## src/rtl/seg_spi_scanner.sv

```systemverilog
// Round-robin frame master for the 7-segment/keypad stage: shifts one frame per slot,
// samples the returned key line and debounces it. Optional macro: SEG_SCAN_DEBOUNCE_EN.
module seg_spi_scanner #(
    parameter int GAP_CYCLES    = 1000,
    parameter int SETTLE_CYCLES = 4,
    parameter int DEB_COUNT     = 4
) (
    input  logic        clk,
    input  logic        rst_n,
    input  logic        enable_i,
    input  logic [15:0] digits_i,
    output logic        mosi_o,
    output logic        en_o,
    input  logic        miso_i,
    output logic [3:0]  keys_o,
    output logic        key_press_o,
    output logic [1:0]  key_idx_o,
    output logic        busy_o
);

    typedef enum logic [2:0] {IDLE, SHIFT, SETTLE, SAMPLE, GAP} state_t;

    localparam int TMAX  = (GAP_CYCLES > SETTLE_CYCLES) ?
                           ((GAP_CYCLES > 8) ? GAP_CYCLES : 8) :
                           ((SETTLE_CYCLES > 8) ? SETTLE_CYCLES : 8);
    localparam int CNT_W = $clog2(TMAX);

    state_t             state_reg, state_next;
    logic [CNT_W-1:0]   timer_reg, timer_next;
    logic [1:0]         slot_reg, slot_next;
    logic [7:0]         shift_reg, shift_next;
    logic               mosi_reg, mosi_next;
    logic               en_reg, en_next;
    logic               sample_reg, sample_next;
    logic               sync1_reg, sync2_reg;
    logic               press_reg;
    logic [1:0]         idx_reg;
    logic               busy_reg;
    logic [3:0]         keys_reg;
    logic [3:0]         upd;
    logic [3:0]         rise;
    logic               start;
    logic [7:0]         frame;
    logic               do_sample;
    logic               raw;

    assign do_sample = (state_reg == SAMPLE);
    assign raw       = ~sample_reg;

    always_comb begin
        state_next  = state_reg;
        timer_next  = timer_reg;
        slot_next   = slot_reg;
        shift_next  = shift_reg;
        mosi_next   = 1'b0;
        en_next     = 1'b0;
        sample_next = sample_reg;
        start       = 1'b0;
        frame       = 8'h00;
        case (state_reg)
            IDLE: begin
                if (enable_i) begin
                    state_next = SHIFT;
                    start      = 1'b1;
                end
            end
            SHIFT: begin
                if (timer_reg == CNT_W'(7)) begin
                    state_next = SETTLE;
                    timer_next = '0;
                end else begin
                    en_next    = 1'b1;
                    mosi_next  = shift_reg[7];
                    shift_next = {shift_reg[6:0], 1'b0};
                    timer_next = timer_reg + 1'b1;
                end
            end
            SETTLE: begin
                if (timer_reg == CNT_W'(SETTLE_CYCLES - 1)) begin
                    sample_next = sync2_reg;
                    state_next  = SAMPLE;
                    timer_next  = '0;
                end else begin
                    timer_next = timer_reg + 1'b1;
                end
            end
            SAMPLE: begin
                state_next = GAP;
                timer_next = '0;
            end
            GAP: begin
                if (timer_reg == CNT_W'(GAP_CYCLES - 1)) begin
                    slot_next  = slot_reg + 1'b1;
                    timer_next = '0;
                    if (enable_i) begin
                        state_next = SHIFT;
                        start      = 1'b1;
                    end else begin
                        state_next = IDLE;
                    end
                end else begin
                    timer_next = timer_reg + 1'b1;
                end
            end
            default: state_next = IDLE;
        endcase
        // The frame snapshot is taken here, on the edge that enters SHIFT.
        if (start) begin
            frame      = {slot_next, slot_next, digits_i[{slot_next, 2'b00} +: 4]};
            en_next    = 1'b1;
            mosi_next  = frame[7];
            shift_next = {frame[6:0], 1'b0};
            timer_next = '0;
        end
    end

    always_ff @(posedge clk or negedge rst_n) begin
        if (!rst_n) begin
            state_reg  <= IDLE;
            timer_reg  <= '0;
            slot_reg   <= 2'd0;
            shift_reg  <= 8'h00;
            mosi_reg   <= 1'b0;
            en_reg     <= 1'b0;
            sample_reg <= 1'b1;
            sync1_reg  <= 1'b1;
            sync2_reg  <= 1'b1;
            busy_reg   <= 1'b0;
            press_reg  <= 1'b0;
            idx_reg    <= 2'd0;
        end else begin
            state_reg  <= state_next;
            timer_reg  <= timer_next;
            slot_reg   <= slot_next;
            shift_reg  <= shift_next;
            mosi_reg   <= mosi_next;
            en_reg     <= en_next;
            sample_reg <= sample_next;
            sync1_reg  <= miso_i;
            sync2_reg  <= sync1_reg;
            busy_reg   <= (state_next != IDLE);
            press_reg  <= |rise;
            if (|rise) begin
                idx_reg <= slot_reg;
            end
        end
    end

    generate
        for (genvar gi = 0; gi < 4; gi++) begin : g_key
            logic key_bit_reg;
            logic hit;
            assign hit = do_sample && (slot_reg == 2'(gi));
`ifdef SEG_SCAN_DEBOUNCE_EN
            localparam int DW = $clog2(DEB_COUNT + 1);
            logic [DW-1:0] cnt_reg;
            // The state flips on the DEB_COUNT-th consecutive differing sample.
            assign upd[gi] = hit && (raw != key_bit_reg) && (cnt_reg == DW'(DEB_COUNT - 1));
            always_ff @(posedge clk or negedge rst_n) begin
                if (!rst_n) begin
                    cnt_reg <= '0;
                end else if (hit) begin
                    if ((raw == key_bit_reg) || upd[gi]) begin
                        cnt_reg <= '0;
                    end else begin
                        cnt_reg <= cnt_reg + 1'b1;
                    end
                end
            end
`else
            assign upd[gi] = hit && (raw != key_bit_reg);
`endif
            assign rise[gi]     = upd[gi] && raw;
            assign keys_reg[gi] = key_bit_reg;
            always_ff @(posedge clk or negedge rst_n) begin
                if (!rst_n) begin
                    key_bit_reg <= 1'b0;
                end else if (upd[gi]) begin
                    key_bit_reg <= raw;
                end
            end
        end
    endgenerate

    assign mosi_o      = mosi_reg;
    assign en_o        = en_reg;
    assign keys_o      = keys_reg;
    assign key_press_o = press_reg;
    assign key_idx_o   = idx_reg;
    assign busy_o      = busy_reg;

endmodule

```

## config.mk

```make
export PLATFORM = ihp-sg13g2
export DESIGN_NAME = seg_spi_scanner
export DESIGN_NICKNAME = d
export VERILOG_FILES = /design/src/rtl/seg_spi_scanner.sv
export SDC_FILE = /design/constraint.sdc
export NUM_CORES = 1
export LEC_CHECK = 0
export BUFFER_PORTS_ARGS = -buffer_cell sg13g2_buf_2
export CELL_PAD_IN_SITES_DETAIL_PLACEMENT = 1
export CELL_PAD_IN_SITES_GLOBAL_PLACEMENT = 1
export CORE_ASPECT_RATIO = 0.9
export CORE_MARGIN = 24
export CORE_UTILIZATION = 50
export CTS_BUF_LIST = sg13g2_buf_4 sg13g2_buf_8 sg13g2_buf_16
export DETAILED_ROUTE_END_ITERATION = 6
export PLACE_DENSITY_LB_ADDON = 0.1
export SYNTH_ARGS = -nofsm -noshare
export SYNTH_HDL_FRONTEND = slang
export SYNTH_SLANG_ARGS = --single-unit
```

## constraint.sdc

```tcl
create_clock -name clk -period 3.4 [get_ports clk]
set_input_delay 0.68 -clock clk [delete_from_list [all_inputs] [get_ports clk]]
set_output_delay 0.68 -clock clk [all_outputs]
set_load 0.03 [all_outputs]
```

## ihp-sg13g2_excerpts/config.mk

```make
# From ihp-sg13g2/config.mk (excerpt)
# A value set with ?= is a default, which the design's own settings replace.
export DONT_USE_CELLS += \
sg13g2_lgcp_1 \
sg13g2_sighold \
sg13g2_slgcp_1 \
sg13g2_dfrbp_2
export CORE_MARGIN ?= 17.5
export PLACE_DENSITY ?= 0.65
export MIN_ROUTING_LAYER    ?= Metal2
export MAX_ROUTING_LAYER    ?= Metal5
```

## ihp-sg13g2_excerpts/tech.lef

```lef
# From ihp-sg13g2/lef/sg13g2_tech.lef (excerpt)
LAYER Metal1
  TYPE ROUTING ;
  DIRECTION HORIZONTAL ;
  PITCH 0.42 ;
  WIDTH 0.16 ;
END Metal1
LAYER Metal2
  TYPE ROUTING ;
  DIRECTION VERTICAL ;
  PITCH 0.48 ;
  WIDTH 0.20 ;
END Metal2
LAYER Metal3
  TYPE ROUTING ;
  DIRECTION HORIZONTAL ;
  PITCH 0.42 ;
  WIDTH 0.20 ;
END Metal3
LAYER Metal4
  TYPE ROUTING ;
  DIRECTION VERTICAL ;
  PITCH 0.48 ;
  WIDTH 0.20 ;
END Metal4
LAYER Metal5
  TYPE ROUTING ;
  DIRECTION HORIZONTAL ;
  PITCH 0.42 ;
  WIDTH 0.20 ;
END Metal5
# From ihp-sg13g2/lef/sg13g2_stdcell.lef (excerpt)
SITE CoreSite
  CLASS CORE ;
  SIZE 0.48 BY 3.78 ;
END CoreSite
```

## ihp-sg13g2_excerpts/setRC.tcl

```tcl
# From ihp-sg13g2/setRC.tcl (excerpt)
# kohm/um and pF/um, for estimates until the routed wires are extracted.
set_layer_rc -layer Metal2 -resistance 2.53519E-03 -capacitance 1.69121E-04
set_layer_rc -layer Metal3 -resistance 1.54329E-03 -capacitance 1.82832E-04
set_layer_rc -layer Metal4 -resistance 6.31424E-04 -capacitance 1.66454E-04
set_layer_rc -layer Metal5 -resistance 6.84051E-04 -capacitance 8.57431E-05
set_wire_rc -signal -resistance 2.07259E-03 -capacitance 1.73072E-04
set_wire_rc -clock -resistance 2.48603E-03 -capacitance 1.44812E-04
```

## ihp-sg13g2_excerpts/cells.lib

```liberty
/* Excerpt of the cell library that the flow read, with its values unchanged. Cells: for some kinds
   of gate, the type with the most total area after synthesis of the first run. It also covers part
   of the worst setup path after synthesis of the first run. Some of that path's arcs have their
   delay table, with only the index points near the path's slews and loads. Of an arc's conditions,
   only those that set its delay on the path are kept. Everything else is left out. */
/* ihp-sg13g2/lib/sg13g2_stdcell_typ_1p20V_25C.lib */
library (sg13g2_stdcell_typ_1p20V_25C) {
  delay_model : table_lookup;
  capacitive_load_unit (1,pf);
  leakage_power_unit : "1pW";
  time_unit : "1ns";
  voltage_unit : "1V";
  input_threshold_pct_fall : 50;
  input_threshold_pct_rise : 50;
  nom_temperature : 25;
  nom_voltage : 1.2;
  output_threshold_pct_fall : 50;
  output_threshold_pct_rise : 50;
  slew_lower_threshold_pct_fall : 20;
  slew_lower_threshold_pct_rise : 20;
  slew_upper_threshold_pct_fall : 80;
  slew_upper_threshold_pct_rise : 80;
  operating_conditions (sg13g2_stdcell_typ_1p20V_25C) {
    process : 1;
    temperature : 25;
    voltage : 1.2;
  }
  lu_table_template (TIMING_DELAY_7x7ds1) {
    variable_1 : input_net_transition;
    variable_2 : total_output_net_capacitance;
  }
  cell (sg13g2_and3_1) {
    area : 12.7008;
    pin (X) {
      direction : "output";
      function : "(A*B*C)";
      timing () {
        related_pin : "B";
        timing_sense : positive_unate;
        timing_type : combinational;
        cell_rise (TIMING_DELAY_7x7ds1) {
          index_1 ("0.0186, 0.0966");
          index_2 ("0.001, 0.0234");
          values ( \
            "0.0991048, 0.174572", \
            "0.129781, 0.205969" \
          );
        }
      }
    }
    pin (A) {
      direction : "input";
      capacitance : 0.00253572;
    }
    pin (B) {
      direction : "input";
      capacitance : 0.00251441;
    }
    pin (C) {
      direction : "input";
      capacitance : 0.00252248;
    }
  }
  cell (sg13g2_dfrbpq_1) {
    area : 48.9888;
    cell_leakage_power : 510.516;
    pin (Q) {
      direction : "output";
      function : "IQ";
    }
    pin (CLK) {
      direction : "input";
      capacitance : 0.00276968;
    }
    pin (D) {
      direction : "input";
      capacitance : 0.00141962;
    }
    pin (RESET_B) {
      direction : "input";
      capacitance : 0.00508666;
    }
    ff (IQ,IQN) {
      clear : "RESET_B'";
      clocked_on : "CLK";
      next_state : "D";
    }
  }
  cell (sg13g2_mux2_1) {
    area : 18.144;
    cell_leakage_power : 246.339;
    pin (X) {
      direction : "output";
      function : "(!S*A0)+(S*A1)";
    }
    pin (A0) {
      direction : "input";
      capacitance : 0.00278055;
    }
    pin (A1) {
      direction : "input";
      capacitance : 0.00288461;
    }
    pin (S) {
      direction : "input";
      capacitance : 0.00505031;
    }
  }
  cell (sg13g2_nand3_1) {
    area : 9.072;
    cell_leakage_power : 87.1848;
    pin (Y) {
      direction : "output";
      function : "!(A*B*C)";
    }
    pin (A) {
      direction : "input";
      capacitance : 0.00287977;
    }
    pin (B) {
      direction : "input";
      capacitance : 0.00300949;
    }
    pin (C) {
      direction : "input";
      capacitance : 0.00297917;
    }
  }
  cell (sg13g2_nand4_1) {
    area : 10.8864;
    pin (Y) {
      direction : "output";
      function : "!(A*B*C*D)";
      timing () {
        related_pin : "D";
        timing_sense : negative_unate;
        timing_type : combinational;
        cell_fall (TIMING_DELAY_7x7ds1) {
          index_1 ("0.0186, 0.0966");
          index_2 ("0.001, 0.0234, 0.039");
          values ( \
            "0.0829563, 0.26089, 0.383439", \
            "0.108794, 0.289985, 0.412895" \
          );
        }
      }
    }
    pin (A) {
      direction : "input";
      capacitance : 0.00287103;
    }
    pin (B) {
      direction : "input";
      capacitance : 0.00301034;
    }
    pin (C) {
      direction : "input";
      capacitance : 0.00302907;
    }
    pin (D) {
      direction : "input";
      capacitance : 0.00299934;
    }
  }
  cell (sg13g2_nor2_1) {
    area : 7.2576;
    pin (Y) {
      direction : "output";
      function : "!(A+B)";
      timing () {
        related_pin : "B";
        timing_sense : negative_unate;
        timing_type : combinational;
        cell_rise (TIMING_DELAY_7x7ds1) {
          index_1 ("0.0186, 0.0966, 0.174");
          index_2 ("0.001, 0.0234, 0.039");
          values ( \
            "0.0354437, 0.167884, 0.257977", \
            "0.0583183, 0.203188, 0.293381", \
            "0.0706742, 0.236449, 0.327929" \
          );
        }
      }
    }
    pin (A) {
      direction : "input";
      capacitance : 0.00304068;
    }
    pin (B) {
      direction : "input";
      capacitance : 0.00291906;
    }
  }
  cell (sg13g2_or4_1) {
    area : 14.5152;
    pin (X) {
      direction : "output";
      function : "(A+B+C+D)";
      timing () {
        related_pin : "D";
        timing_sense : positive_unate;
        timing_type : combinational;
        cell_rise (TIMING_DELAY_7x7ds1) {
          index_1 ("0.0186, 0.0966, 0.174");
          index_2 ("0.001, 0.0234, 0.039");
          values ( \
            "0.0574762, 0.123888, 0.167365", \
            "0.0945454, 0.161884, 0.205527", \
            "0.11793, 0.186683, 0.230225" \
          );
        }
      }
    }
    pin (A) {
      direction : "input";
      capacitance : 0.00258785;
    }
    pin (B) {
      direction : "input";
      capacitance : 0.00249715;
    }
    pin (C) {
      direction : "input";
      capacitance : 0.00246439;
    }
    pin (D) {
      direction : "input";
      capacitance : 0.00238229;
    }
  }
  cell (sg13g2_xor2_1) {
    area : 14.5152;
    pin (X) {
      direction : "output";
      function : "(A^B)";
      timing () {
        related_pin : "B";
        timing_sense : positive_unate;
        timing_type : combinational;
        when : "!A";
        cell_fall (TIMING_DELAY_7x7ds1) {
          index_1 ("0.0186, 0.0966, 0.174");
          index_2 ("0.001, 0.0234");
          values ( \
            "0.0809645, 0.141876", \
            "0.112178, 0.174534", \
            "0.133433, 0.197358" \
          );
        }
      }
    }
    pin (A) {
      direction : "input";
      capacitance : 0.00574527;
    }
    pin (B) {
      direction : "input";
      capacitance : 0.00513561;
    }
  }
}
```

* Word-level counts from Yosys, hierarchy flattened *
Index checks and enable logic that the tools add are counted.

storage, ports and cells
  latch bits = 0
  input port bits = 20
  bits in read-only memories = 0
  logic and storage cells = 80
  output and inout bits = 10
  register bits = 36
  memory bits (writable) = 0
  memories = 0

cells by class
  multiplexer cells = 25
  order comparisons = 0
  reduce and logical (&&, ||, !) cells = 20
  $add $sub $neg = 2
  shift-type cells = 1
  $mul = 0
  divide/modulo/power cells = 0
  equal/unequal tests = 15
  bitwise logic cells = 1

operators with widths
  cell                   count
  $mux 10                4
  $pmux 10 s4            1
  $mux 8                 3
  $shiftx 16x5->4        1
  $pmux 3 s5             1
  $logic_and 1x1->1      12
  $mux 3                 4
  $add 10x1->10 const B  1
  $eq 10x10->1 const B   1
  $eq 10x2->1 const B    1
  $eq 10x3->1 const B    1
  $mux 1                 9
  $eq 3x2->1 const B     2
  $reduce_bool 5->1      1
  $eq 2x2->1 const B     2
  $mux 2                 2
  $ne 1x1->1             4
  $reduce_and 2->1       2
  $reduce_or 4->1        1
  $eq 3x1->1 const B     1
  $eq 3x3->1 const B     1
  $logic_not 3->1        1
  $reduce_bool 3->1      1
  $add 2x1->2 const B    1
  6 further kinds        6

* Depth between registers and ports, before layout *
Gate-level depths: netlist of the first run.

  word-level depth = 5
  depth in mapped cells = 8
  mapped depth without buffers = 5

* Worst setup path after synthesis of the first run *
Ideal clock, no wire load.

  kind = in2reg
  start point = in enable_i
  end point = reg timer_reg[6]
  cell stages on the path = 5
  data required time = 3.277 ns
  path buffers = 0
  data arrival time = 1.206 ns
  setup slack = 2.071 ns
  library setup time = 0.123 ns
  cells stage by stage = or4_1 > and3_1 > nand4_1 > xor2_1 > nor2_1

on the way
  cells in the longest elaborated chain, start to end = 4
  elaborated cells on any way between the ends = 5
  those cells by class = mux: 4; reduce/logical: 1

RTL lines
  what                                                           line    RTL
  from (decl)                                                    10      input logic enable_i,
  $mux 1 *                                                       62, 95
  $mux 1                                                         92      if (timer_reg == CNT_W'(GAP_CYCLES - 1)) begin
  $pmux 1 s2 *                                                   60      case (state_reg)
  $reduce_bool 5->1 (no line) / $mux 10 (equally long branches)  n/a
  to (signal assigned)                                           133     timer_reg <= timer_next;
  to (decl)                                                      29      logic [CNT_W-1:0] timer_reg, timer_next;

Mark *: on every way between the ends. The rest lies on a longest branch, timed or not.
A chain may end at the register's enable or synchronous reset.

* Worst setup path in the final report of the first run *
  start point = reg timer_reg[7]
  end point = reg shift_reg[5]

on the way
  cells in the longest elaborated chain, start to end = 5
  elaborated cells on any way between the ends = 10
  those cells by class = eq/ne: 3; mux: 5; reduce/logical: 2

RTL lines
  what                                                              line  RTL
  $eq 10x10->1                                                      92
  $mux 1                                                            92
  $pmux 1 s2                                                        60
  $ne 2x2->1 (no line) / $reduce_bool 2->1 (equally long branches)  n/a
  $reduce_and 2->1 (no line)                                        n/a
  to (signal assigned)                                              135   shift_reg <= shift_next;
  to (decl)                                                         31    logic [7:0] shift_reg, shift_next;

Parallel ways exist; a longest one is shown, timed or not.

* Use of the excerpt's cells after synthesis of the first run *
instances and area
  cell              count  total area (um2)
  dfrbpq_1          35     1714.6
  mux2_1            12     217.7
  nand3_1           15     136.1
  nor2_1            12     87.1
  xor2_1            5      72.6
  and3_1            5      63.5
  or4_1             4      58.1
  nand4_1           3      32.7
  other types (27)  141    1464.0
  all cells         232    3846.3

* Slew, load and delay along the worst setup path after synthesis of the first run *
Ideal clock, no wire load.

start of the path
  kind = in2reg
  arrival at the input port = 0.6800 ns

arc by arc
  cell     arc   edge in and out  input transition (ns)  fanout  load (pF)  cell delay (ns)
  or4_1    D->X  rise->rise       0.0000                 3       0.0076     0.0682
  and3_1   B->X  rise->rise       0.0452                 5       0.0147     0.1560
  nand4_1  D->Y  rise->fall       0.0771                 1       0.0050     0.1350
  xor2_1   B->X  fall->fall       0.1032                 1       0.0028     0.1191
  nor2_1   B->Y  fall->rise       0.0529                 1       0.0014     0.0480

end of the path
  data arrival time = 1.2064 ns
  data required time = 3.2769 ns
  setup slack = 2.0705 ns

==> summary.txt, run 1 <==
Pre-Repair DR Iteration Count: 4
Area Growth Syn to Fin: 8.77%
Worst Hold Class: register to register
Dpl hpwl: 5.84 mm
Clock root buffer master: buf_4
Worst-Skew Late Latency: 0.23 ns
Period minus WS final: 1.63 ns
Die Width: 140 um
Synth Register Bits: 35
Die footprint: 18400 sq um
Clk sinks: 35
Cells taking the most area after synthesis: dfrbpq_1, mux2_1, nand3_1, o21ai_1, nand2_1
RSZ-0062 raised after global routing: false
GRT Residual Overflow: 0
R2R Path Start: timer_reg[7]
Rows: 21
Via count: 1764
Layout Skew: 0.00585 ns
I/O Buffers: 29
Worst reg-to-reg path cell count: 5
Tap cells: 0
VDD IR-drop max: 1.18 mV
Setup TNS: 0 ns
Setup bufs post-CTS: 0
Post-synthesis sequential area ratio: 44.6%
Routed Wire Length: 7.47 mm
Metal3 wire len: 3.47 mm
DIE HEIGHT: 131 um
Avg Cell Area, Syn: 16.6 sq um
# Max-Cap Violations: 0
Routed wl Metal4: 9 um
Max reg flops: 10
Number of DRC markers in iteration 0: 94
Placed Area: 4030 sq um
Cts hold-fix bufs: 0
Commonest non-fill, non-tap cell in the layout: dfrbpq_1
Worst relative slew slack: 82.3%
Hold_sp: sync1_reg
Initial antenna violation count: 0
Min Hold Slack: 0.200 ns
Power per cell area: 184 nW/um^2
Overall Global Routing Usage: 5.95%
Worst Tran Pin Value: 0.445 ns
Yosys top cell by area: dfrbpq_1
Cells after Synth: 232
Syn_nets: 252
Final setup viols: 0
Most frequent cells in the layout: dfrbpq_1, buf_2, inv_1, buf_1, nand3_1
Post-route DRC: 0
Routed Antenna Nets: 0
Top-area cell type share of the netlist area: 44.6%
Hold Violations, Final: 0
Total chip power: 0.771 mW
Synth unique cells: 35
Critical Path Sink Type: register
# diodes: 0
Routed len/inst: 27.1 um
Fmax: 613 MHz
CP arrival: 1.74 ns
Worst hold path depth: 0
Critical path type: register to register
Share of cells above drive strength 1: 17.1%
H-tree Lvls: 3
Fill cells: 507
CTS resizes: 0
Worst setup SP type: register
Clock Pin Slew Worst Setup and Hold Paths: 0.04 ns
Io pins: 30
Warnings from Yosys: 1
Maximum root-to-sink buffer count: 2
Fin area: 4180 sq um
Critical R2R Capture: shift_reg[5]
Gpl congestion: 0.488
Metal2 WL: 3.99 mm
Clock buffers created by TritonCTS: 9
Core area: 7320 sq um
Crit-path max FO: 8
Largest net degree at the start of global routing: 9
Post-Place Cells: 261
First-pass GRT wire length: 12.3 mm
TritonCTS clock tree: done
Pins over their fanout limit: 0
Fin crit share: 47.9%
Cell Count, Final, Fillers Out: 275
Hold path endpoint: sync2_reg
Final net count: 292
Pre-CTS WS: 1.78 ns
DR vias/cell: 6.41
Status: completed
Initial core utilization: 52.6%
Worst Setup Slack, final: 1.77 ns
R2R setup slack: 1.77 ns
Leakage: 187 nW
Slew Limit Fails: 0
Layout Utilization: 57.2%
Syn Std Cell Area: 3850 sq um
CP required: 3.51 ns
Vias in the first global route: 1886
==> cells in the mapped netlist, drive strengths merged <==
| master | count |
|---|---|
| xnor2 | 4 |
| nor2 | 14 |
| mux4 | 1 |
| nand3b | 3 |
| nand2b | 7 |
| nor2b | 6 |
| a21oi | 10 |
| and2 | 2 |
| inv | 17 |
| nand4 | 3 |
| mux2 | 15 |
| or2 | 3 |
| and3 | 5 |
| dfrbpq | 35 |
| buf | 17 |
| nand2 | 15 |
| nand3 | 15 |
| nor4 | 2 |
| nor3 | 10 |
| a221oi | 6 |
| or4 | 4 |
| xor2 | 5 |
| a22oi | 7 |
| a21o | 8 |
| and4 | 4 |
| o21ai | 14 |
==> worst max-delay path by stage <==
stage	slack [ns]	cells past startpoint	endpoint	start
after global routing	1.60	5	timer_reg[2]	timer_reg[7]
after global placement	1.78	5	shift_reg[7]	timer_reg[7]
after floorplan	2.07	5	timer_reg[6]	enable_i
final	1.77	5	shift_reg[5]	timer_reg[7]
after detailed placement	1.78	5	shift_reg[7]	timer_reg[7]
after CTS	1.76	5	shift_reg[5]	timer_reg[7]
==> kinds of logic after synthesis <==
| family | Yosys count | share of synthesized area [%] |
|---|---|---|
| XOR/XNOR | 9 | 3.40 |
| buffers and inverters | 34 | 7.78 |
| AND/OR/NAND/NOR | 93 | 23.4 |
| flip-flops | 35 | 44.6 |
| AO/OA/AOI/OAI | 45 | 12.6 |
| multiplexers | 16 | 8.21 |
==> layout make-up <==
class,instances,area (sq um),area share [%]
Clock buffer,9,131,3.12
Inverter,17,92.5,2.21
Clock inverter,5,27.2,0.650
Multi-Input combinational cell,163,1830,43.8
Timing Repair Buffer,46,386,9.24
Sequential cell,35,1710,41.0
==> critical path, cell delays in order (launching register included) <==
cell and delay [ns]:
dfrbpq_1 0.24, and4_1 0.23, nand4_1 0.41, a21o_2 0.30, buf_1 0.16, mux2_2 0.17
==> report_power, final <==
part	switching [mW]	total, mW	internal [mW]
Clock	0.0992	0.201	0.101
Combinational	0.0122	0.0219	0.00969
Sequential	0.000966	0.548	0.547
Total	0.112	0.771	0.658
==> metal layers <==
metal   GRT usage, %  part of all wire (%)  up-vias
Metal2          14.5                    53      824
Metal3          9.76                    46        8
Metal1             -                     -      932
Metal4             0                  0.12        0
Metal5             0                     0        -
Note: power is estimated with default switching activity, not from simulation.
==> run 2: changes to the inputs <==
Settings changed: ABC_AREA set to 1, CORE_UTILIZATION 50 to 45.
Clock period 3.4 ns to 1.7 ns, I/O delays scaled along.
==> run 2 against run 1 <==
  * Setup slack lost 1.5 ns
  * Die area increased by 1.3%
  * Critical endpoint is now shift_reg[3]
  * Highest routed layer unchanged
  * Largest cell class is now registers
  * Clock power up 100%
  * Fmax up 12%
  * Non-clock buffer count shrank 8
  * Wire length is 7.8% lower
  * Count of clock-buffer cells in the layout did not move
  * Clock skew shrank 0.00077 ns
  * Synthesized cell count is 0.86% higher
==> summary.txt, run 2 <==
Rows: 21
Leakage: 206 nW
Period minus WS final: 1.46 ns
Clk sinks: 35
DR vias/cell: 5.95
Worst setup SP type: register
Max reg flops: 10
Vias in the first global route: 1840
CP max stage delay: 0.25 ns
Maximum root-to-sink buffer count: 2
Critical path cell sequence: inv_2 -> nor3_2 -> nand3_1 -> nand2_2 -> nand2_2 -> buf_1 -> nand2_1 -> nand2_1 -> nand2_1 -> nand2_1 -> nor2b_2 -> nor2b_2
Seq pwr share: 71.3%
Max stage delay cell, worst path: dfrbpq_1
Yosys top cell by area: dfrbpq_1
Fmax: 686 MHz
Worst Hold Class: register to register
Count leader, synth: nand2_1
NetSw: 0.224 mW
Total chip power: 1.55 mW
Power per cell area: 392 nW/um^2
Most frequent cells in the layout: nand2_1, dfrbpq_1, buf_2, inv_1
Routed len/inst: 24.7 um
Initial antenna violation count: 0
Critical Path Sink: shift_reg[3]
Post-route DRC: 0
CP most frequent cell: nand2_1
Setup TNS: 0 ns
Slew Limit Fails: 0
Post-synthesis mux area share: 2.57%
Commonest non-fill, non-tap cell in the layout: nand2_1
Critical path type: register to register
Routed Antenna Nets: 0
Ys flop type: dfrbpq_1
Most frequent cells after synthesis: nand2_1, dfrbpq_1, inv_1
Number of DRC markers in iteration 0: 58
Dpl hpwl: 5.45 mm
Critical R2R Capture: shift_reg[3]
Routed wl Metal4: 102 um
Worst Tran Pin Value: 0.242 ns
Clock Pin Slew Worst Setup and Hold Paths: 0.04 ns
Syn Std Cell Area: 3530 sq um
GRT Residual Overflow: 0
Hold Violations, Final: 0
Critical Path Source: state_reg[2]
Cells after Synth: 234
Switching part of the total: 14.5%
XOR/XNOR Fraction of Synth Area: 1.23%
VDD IR-drop max: 7.30 mV
DIE HEIGHT: 132 um
Final setup viols: 0
CP required: 1.82 ns
Final net count: 296
Comb power frac: 2.7%
Crit-path max FO: 7
Largest net degree at the start of global routing: 9
Die footprint: 18700 sq um
Synth unique cells: 31
Cts hold-fix bufs: 0
# Max-Cap Violations: 0
Clock power share: 26.0%
Overall Global Routing Usage: 5.36%
Top-area cell type share of the netlist area: 48.5%
Area Growth Syn to Fin: 11.7%
Simple-Gate Fraction of Synth Area: 34.6%
Initial core utilization: 47.8%
Synth Register Bits: 35
RSZ-0062 raised after global routing: false
Gpl congestion: 0.521
Worst relative slew slack: 90.3%
Routed Wire Length: 6.88 mm
Metal3 wire len: 3.58 mm
First-pass GRT wire length: 11.1 mm
Cells taking the most area after synthesis: dfrbpq_1, nand2_1, nand2_2, nand3_1, inv_1
Post-synthesis sequential area ratio: 48.5%
Io pins: 30
Syn_nets: 254
Worst-Skew Late Latency: 0.23 ns
Share of cells above drive strength 1: 26.2%
Warnings from Yosys: 1
Largest family of logic cells by synthesized area: simple AND/OR/NAND/NOR gates
Die Width: 141 um
Via count: 1661
Pins over their fanout limit: 0
Core area: 7390 sq um
Tap cells: 0
Layout Skew: 0.00508 ns
I/O Buffers: 29
H-tree Lvls: 3
Pre-Repair DR Iteration Count: 3
Critical Path Sink Type: register
# diodes: 0
Internal cell power: 1.32 mW
Fin crit share: 85.7%
R2R Path Start: state_reg[2]
Metal2 WL: 3.20 mm
Worst reg-to-reg path cell count: 12
Avg Cell Area, Syn: 15.1 sq um
CTS resizes: 0
Compound-cell area share of the yosys netlist: 6.83%
Clock buffers created by TritonCTS: 9
Clock root buffer master: buf_4
Setup bufs post-CTS: 0
CP arrival: 1.57 ns
Status: completed
TritonCTS clock tree: done
R2R setup slack: 0.24 ns
## run 2: cell count changes after synthesis, moves of 5 or more
cell      change
nand2_1      +34
nand2_2      +13
a22oi_1       -7
mux2_1        -7
a21o_1        -6
a221oi_1      -6
inv_1         +5
nor2b_2       +5
nor3_1        -5
## run 2: logic make-up (layout without fill, tap and decap cells)
group,after synthesis,after routing
AOI/OAI and AO/OA,25,25
DFF,35,35
muxes,5,5
buffers and inverters,32,77
and+or+nand+nor,134,134
xor gates and xnor gates,3,3
## run 2: per-stage QoR
stage | utilization [%] | cells | hold slack (ns) | setup WS (ns) | area (sq um)
floorplan | - | 234 | 0.184 | 0.569 | 3530
global placement | 51.2 | 265 | 0.184 | 0.237 | 3790
detailed placement | 51.2 | 265 | 0.185 | 0.248 | 3790
CTS | 53.4 | 279 | 0.197 | 0.235 | 3940
global route | 53.4 | 279 | 0.195 | 0.103 | 3940
finish | 53.4 | 279 | 0.197 | 0.243 | 3940
## run 2: power by group through the flow
stage               registers (mW)  clock network (mW)  logic, mW
CTS                           1.10               0.416     0.0426
finish                        1.10               0.402     0.0422
global route                  1.10               0.455     0.0466
global placement              1.12                   0     0.0417
detailed placement            1.12                   0     0.0424
floorplan                     1.11                   0     0.0135
## run 2: layout make-up
type	count	area, sq um
fill	529	3450
sequential	35	1710
multi-input combinational	167	1600
timing repair buffer	38	328
inverter	25	145
clock buffer	9	131
clock inverter	5	27.2
## run 2: worst max-delay path, delay by kind of cell, from the launching register on
family	cells	cell delay, ns
buf+inv	2	0.20
simple gates	10	0.90
flops	1	0.25
## run 2: worst min path at each step
stage / from / to / slack (ns) / depth (start not counted)
final: sync1_reg / sync2_reg / 0.20 / 0
after global routing: miso_i / sync1_reg / 0.19 / 2
after CTS: sync1_reg / sync2_reg / 0.20 / 0
after detailed placement: sync1_reg / sync2_reg / 0.19 / 0
after global placement: sync1_reg / sync2_reg / 0.18 / 0
after floorplan: sync1_reg / sync2_reg / 0.18 / 0
## run 2: per-layer routing
| layer | global-route usage, % | share of wire, % | up-vias |
|---|---|---|---|
| Metal1 | - | - | 872 |
| Metal2 | 11.2 | 47 | 778 |
| Metal3 | 10.1 | 52 | 11 |
| Metal4 | 0.123 | 1.5 | 0 |
| Metal5 | 0 | 0 | - |
==> run 3: changes to the inputs <==
Settings changed: ABC_AREA 1 to 0, CORE_UTILIZATION 45 to 46.
==> run 3 against run 2 <==
  * Die area grew 4.2%
  * Clock power is 2% higher
  * Non-clock buffer count is 9 higher
  * Power up 0.36%
  * Worst hold slack is essentially flat
  * Setup slack worse by 0.036 ns
  * Largest cell class is now multi-input gates
  * Largest power group unchanged
  * Highest routed layer is now Metal5
==> summary.txt, run 3 (synthesis results as in run 1) <==
DR vias/cell: 6.56
Routed Wire Length: 8.05 mm
Final setup viols: 0
Io pins: 30
Period minus WS final: 1.49 ns
Cell family with most CP delay: simple AND/OR/NAND/NOR gates
Routed len/inst: 29.2 um
Core area: 7980 sq um
Die footprint: 19500 sq um
Gpl congestion: 0.466
Worst Tran Pin Value: 0.456 ns
Cts hold-fix bufs: 0
I/O Buffers: 29
Worst hold path depth: 0
First-pass GRT wire length: 12.8 mm
Layout Skew: 0.00661 ns
Maximum root-to-sink buffer count: 2
Initial core utilization: 48.2%
Overall Global Routing Usage: 5.87%
Pre-Repair DR Iteration Count: 4
Max stage delay cell, worst path: nand3_1
Hold Violations, Final: 0
RSZ-0062 raised after global routing: false
Die Width: 144 um
Layout Utilization: 52.5%
Power per cell area: 370 nW/um^2
Setup bufs post-CTS: 0
Cell Count, Final, Fillers Out: 276
DIE HEIGHT: 135 um
Post-Place Cells: 262
Pins over their fanout limit: 0
Max reg flops: 10
TritonCTS clock tree: done
Worst reg-to-reg path cell count: 6
CP most frequent cell: nand3_1
# diodes: 0
CP required: 1.81 ns
Final net count: 293
# Max-Cap Violations: 0
Leakage: 227 nW
Rows: 22
Worst setup SP type: register
Via count: 1810
Clock buffers created by TritonCTS: 9
Worst relative slew slack: 81.8%
Post-route DRC: 0
Clock root buffer master: buf_4
Fmax: 670 MHz
Critical path type: register to register
H-tree Lvls: 3
Slew Limit Fails: 0
CP arrival: 1.60 ns
Status: completed
Crit-path max FO: 7
Critical Path Sink Type: register
Tap cells: 0
CTS resizes: 0
Largest net degree at the start of global routing: 9
Clk sinks: 35
Number of DRC markers in iteration 0: 149
Area Growth Syn to Fin: 9.06%
Vias in the first global route: 1967
Most frequent cells in the layout: dfrbpq_1, buf_2, inv_1, buf_1, nand3_1
Min Hold Slack: 0.196 ns
Critical path cell sequence: and3_1 -> nand4_1 -> nand3_1 -> buf_1 -> nand3_1 -> or2_1
GRT Residual Overflow: 0
Levels on crit path: 6
Setup TNS: 0 ns
Worst-Skew Late Latency: 0.23 ns
Clock Pin Slew Worst Setup and Hold Paths: 0.05 ns
Initial antenna violation count: 0
Total chip power: 1.55 mW
Share of cells above drive strength 1: 17.8%
Worst Hold Class: register to register
Buf/Inv on CP: 1
Routed Antenna Nets: 0
VDD IR-drop max: 2.36 mV
Dpl hpwl: 6.41 mm
Commonest non-fill, non-tap cell in the layout: dfrbpq_1
CP max stage delay: 0.26 ns
Fin crit share: 87.8%
-- run 3: cell count changes in the layout (fill, tap and decap cells not counted), moves of 5 or more --
cell,before,now
nor3_1,4,9
a221oi_1,0,6
a21o_1,1,7
inv_1,27,22
a22oi_1,0,7
nor2b_2,5,0
mux2_1,5,12
nand2_2,14,1
nand2_1,48,14
buf_1,9,16
-- run 3: worst reg2reg max path: stages, from the launching register on --
cell and delay, ns:
dfrbpq_1 0.23, and3_1 0.23, nand4_1 0.21, nand3_1 0.26
buf_1 0.19, nand3_1 0.13, or2_1 0.13
-- run 3: cell type report --
cell class | instances | area, sq um
fillers | 558 | 3790
multi-input cells | 163 | 1830
flip-flops and latches | 35 | 1710
repair buffers | 47 | 397
clock buffers | 9 | 131
inverters | 17 | 92.5
clock inverters | 5 | 27.2
-- run 3: final timing paths --
kind                                     to    startpoint  slack (ns)
max in group asynchronous            busy_o         rst_n        1.02
min in group asynchronous       slot_reg[1]         rst_n        0.36
worst min-delay path              sync2_reg     sync1_reg        0.20
worst max-delay path                 busy_o  timer_reg[0]        0.21
worst min register to register    sync2_reg     sync1_reg        0.20
worst max register to register       busy_o  timer_reg[0]        0.21
-- run 3: per-stage QoR --
step / cell area [sq um] / setup WS [ns]
after floorplan: 3850 / 0.530
after detailed placement: 4040 / 0.224
final: 4190 / 0.207
after CTS: 4190 / 0.192
after global routing: 4190 / 0.0558
after global placement: 4040 / 0.267
-- run 3: power by group --
part	switching (mW)	internal, mW	total [mW]
Clock	0.207	0.203	0.410
Sequential	0.00187	1.09	1.10
Combinational	0.0263	0.0194	0.0458
Total	0.235	1.32	1.55
-- run 3: routing by layer --
metal   share of wire (%)  routed length, um  track usage [%]  vias to the layer above
Metal1                  -                  -                -                      936
Metal2                 50               4060             13.5                      839
Metal3                 47               3790             10.2                       33
Metal4                2.2                181            0.216                        2
Metal5               0.31                 25                0                        -
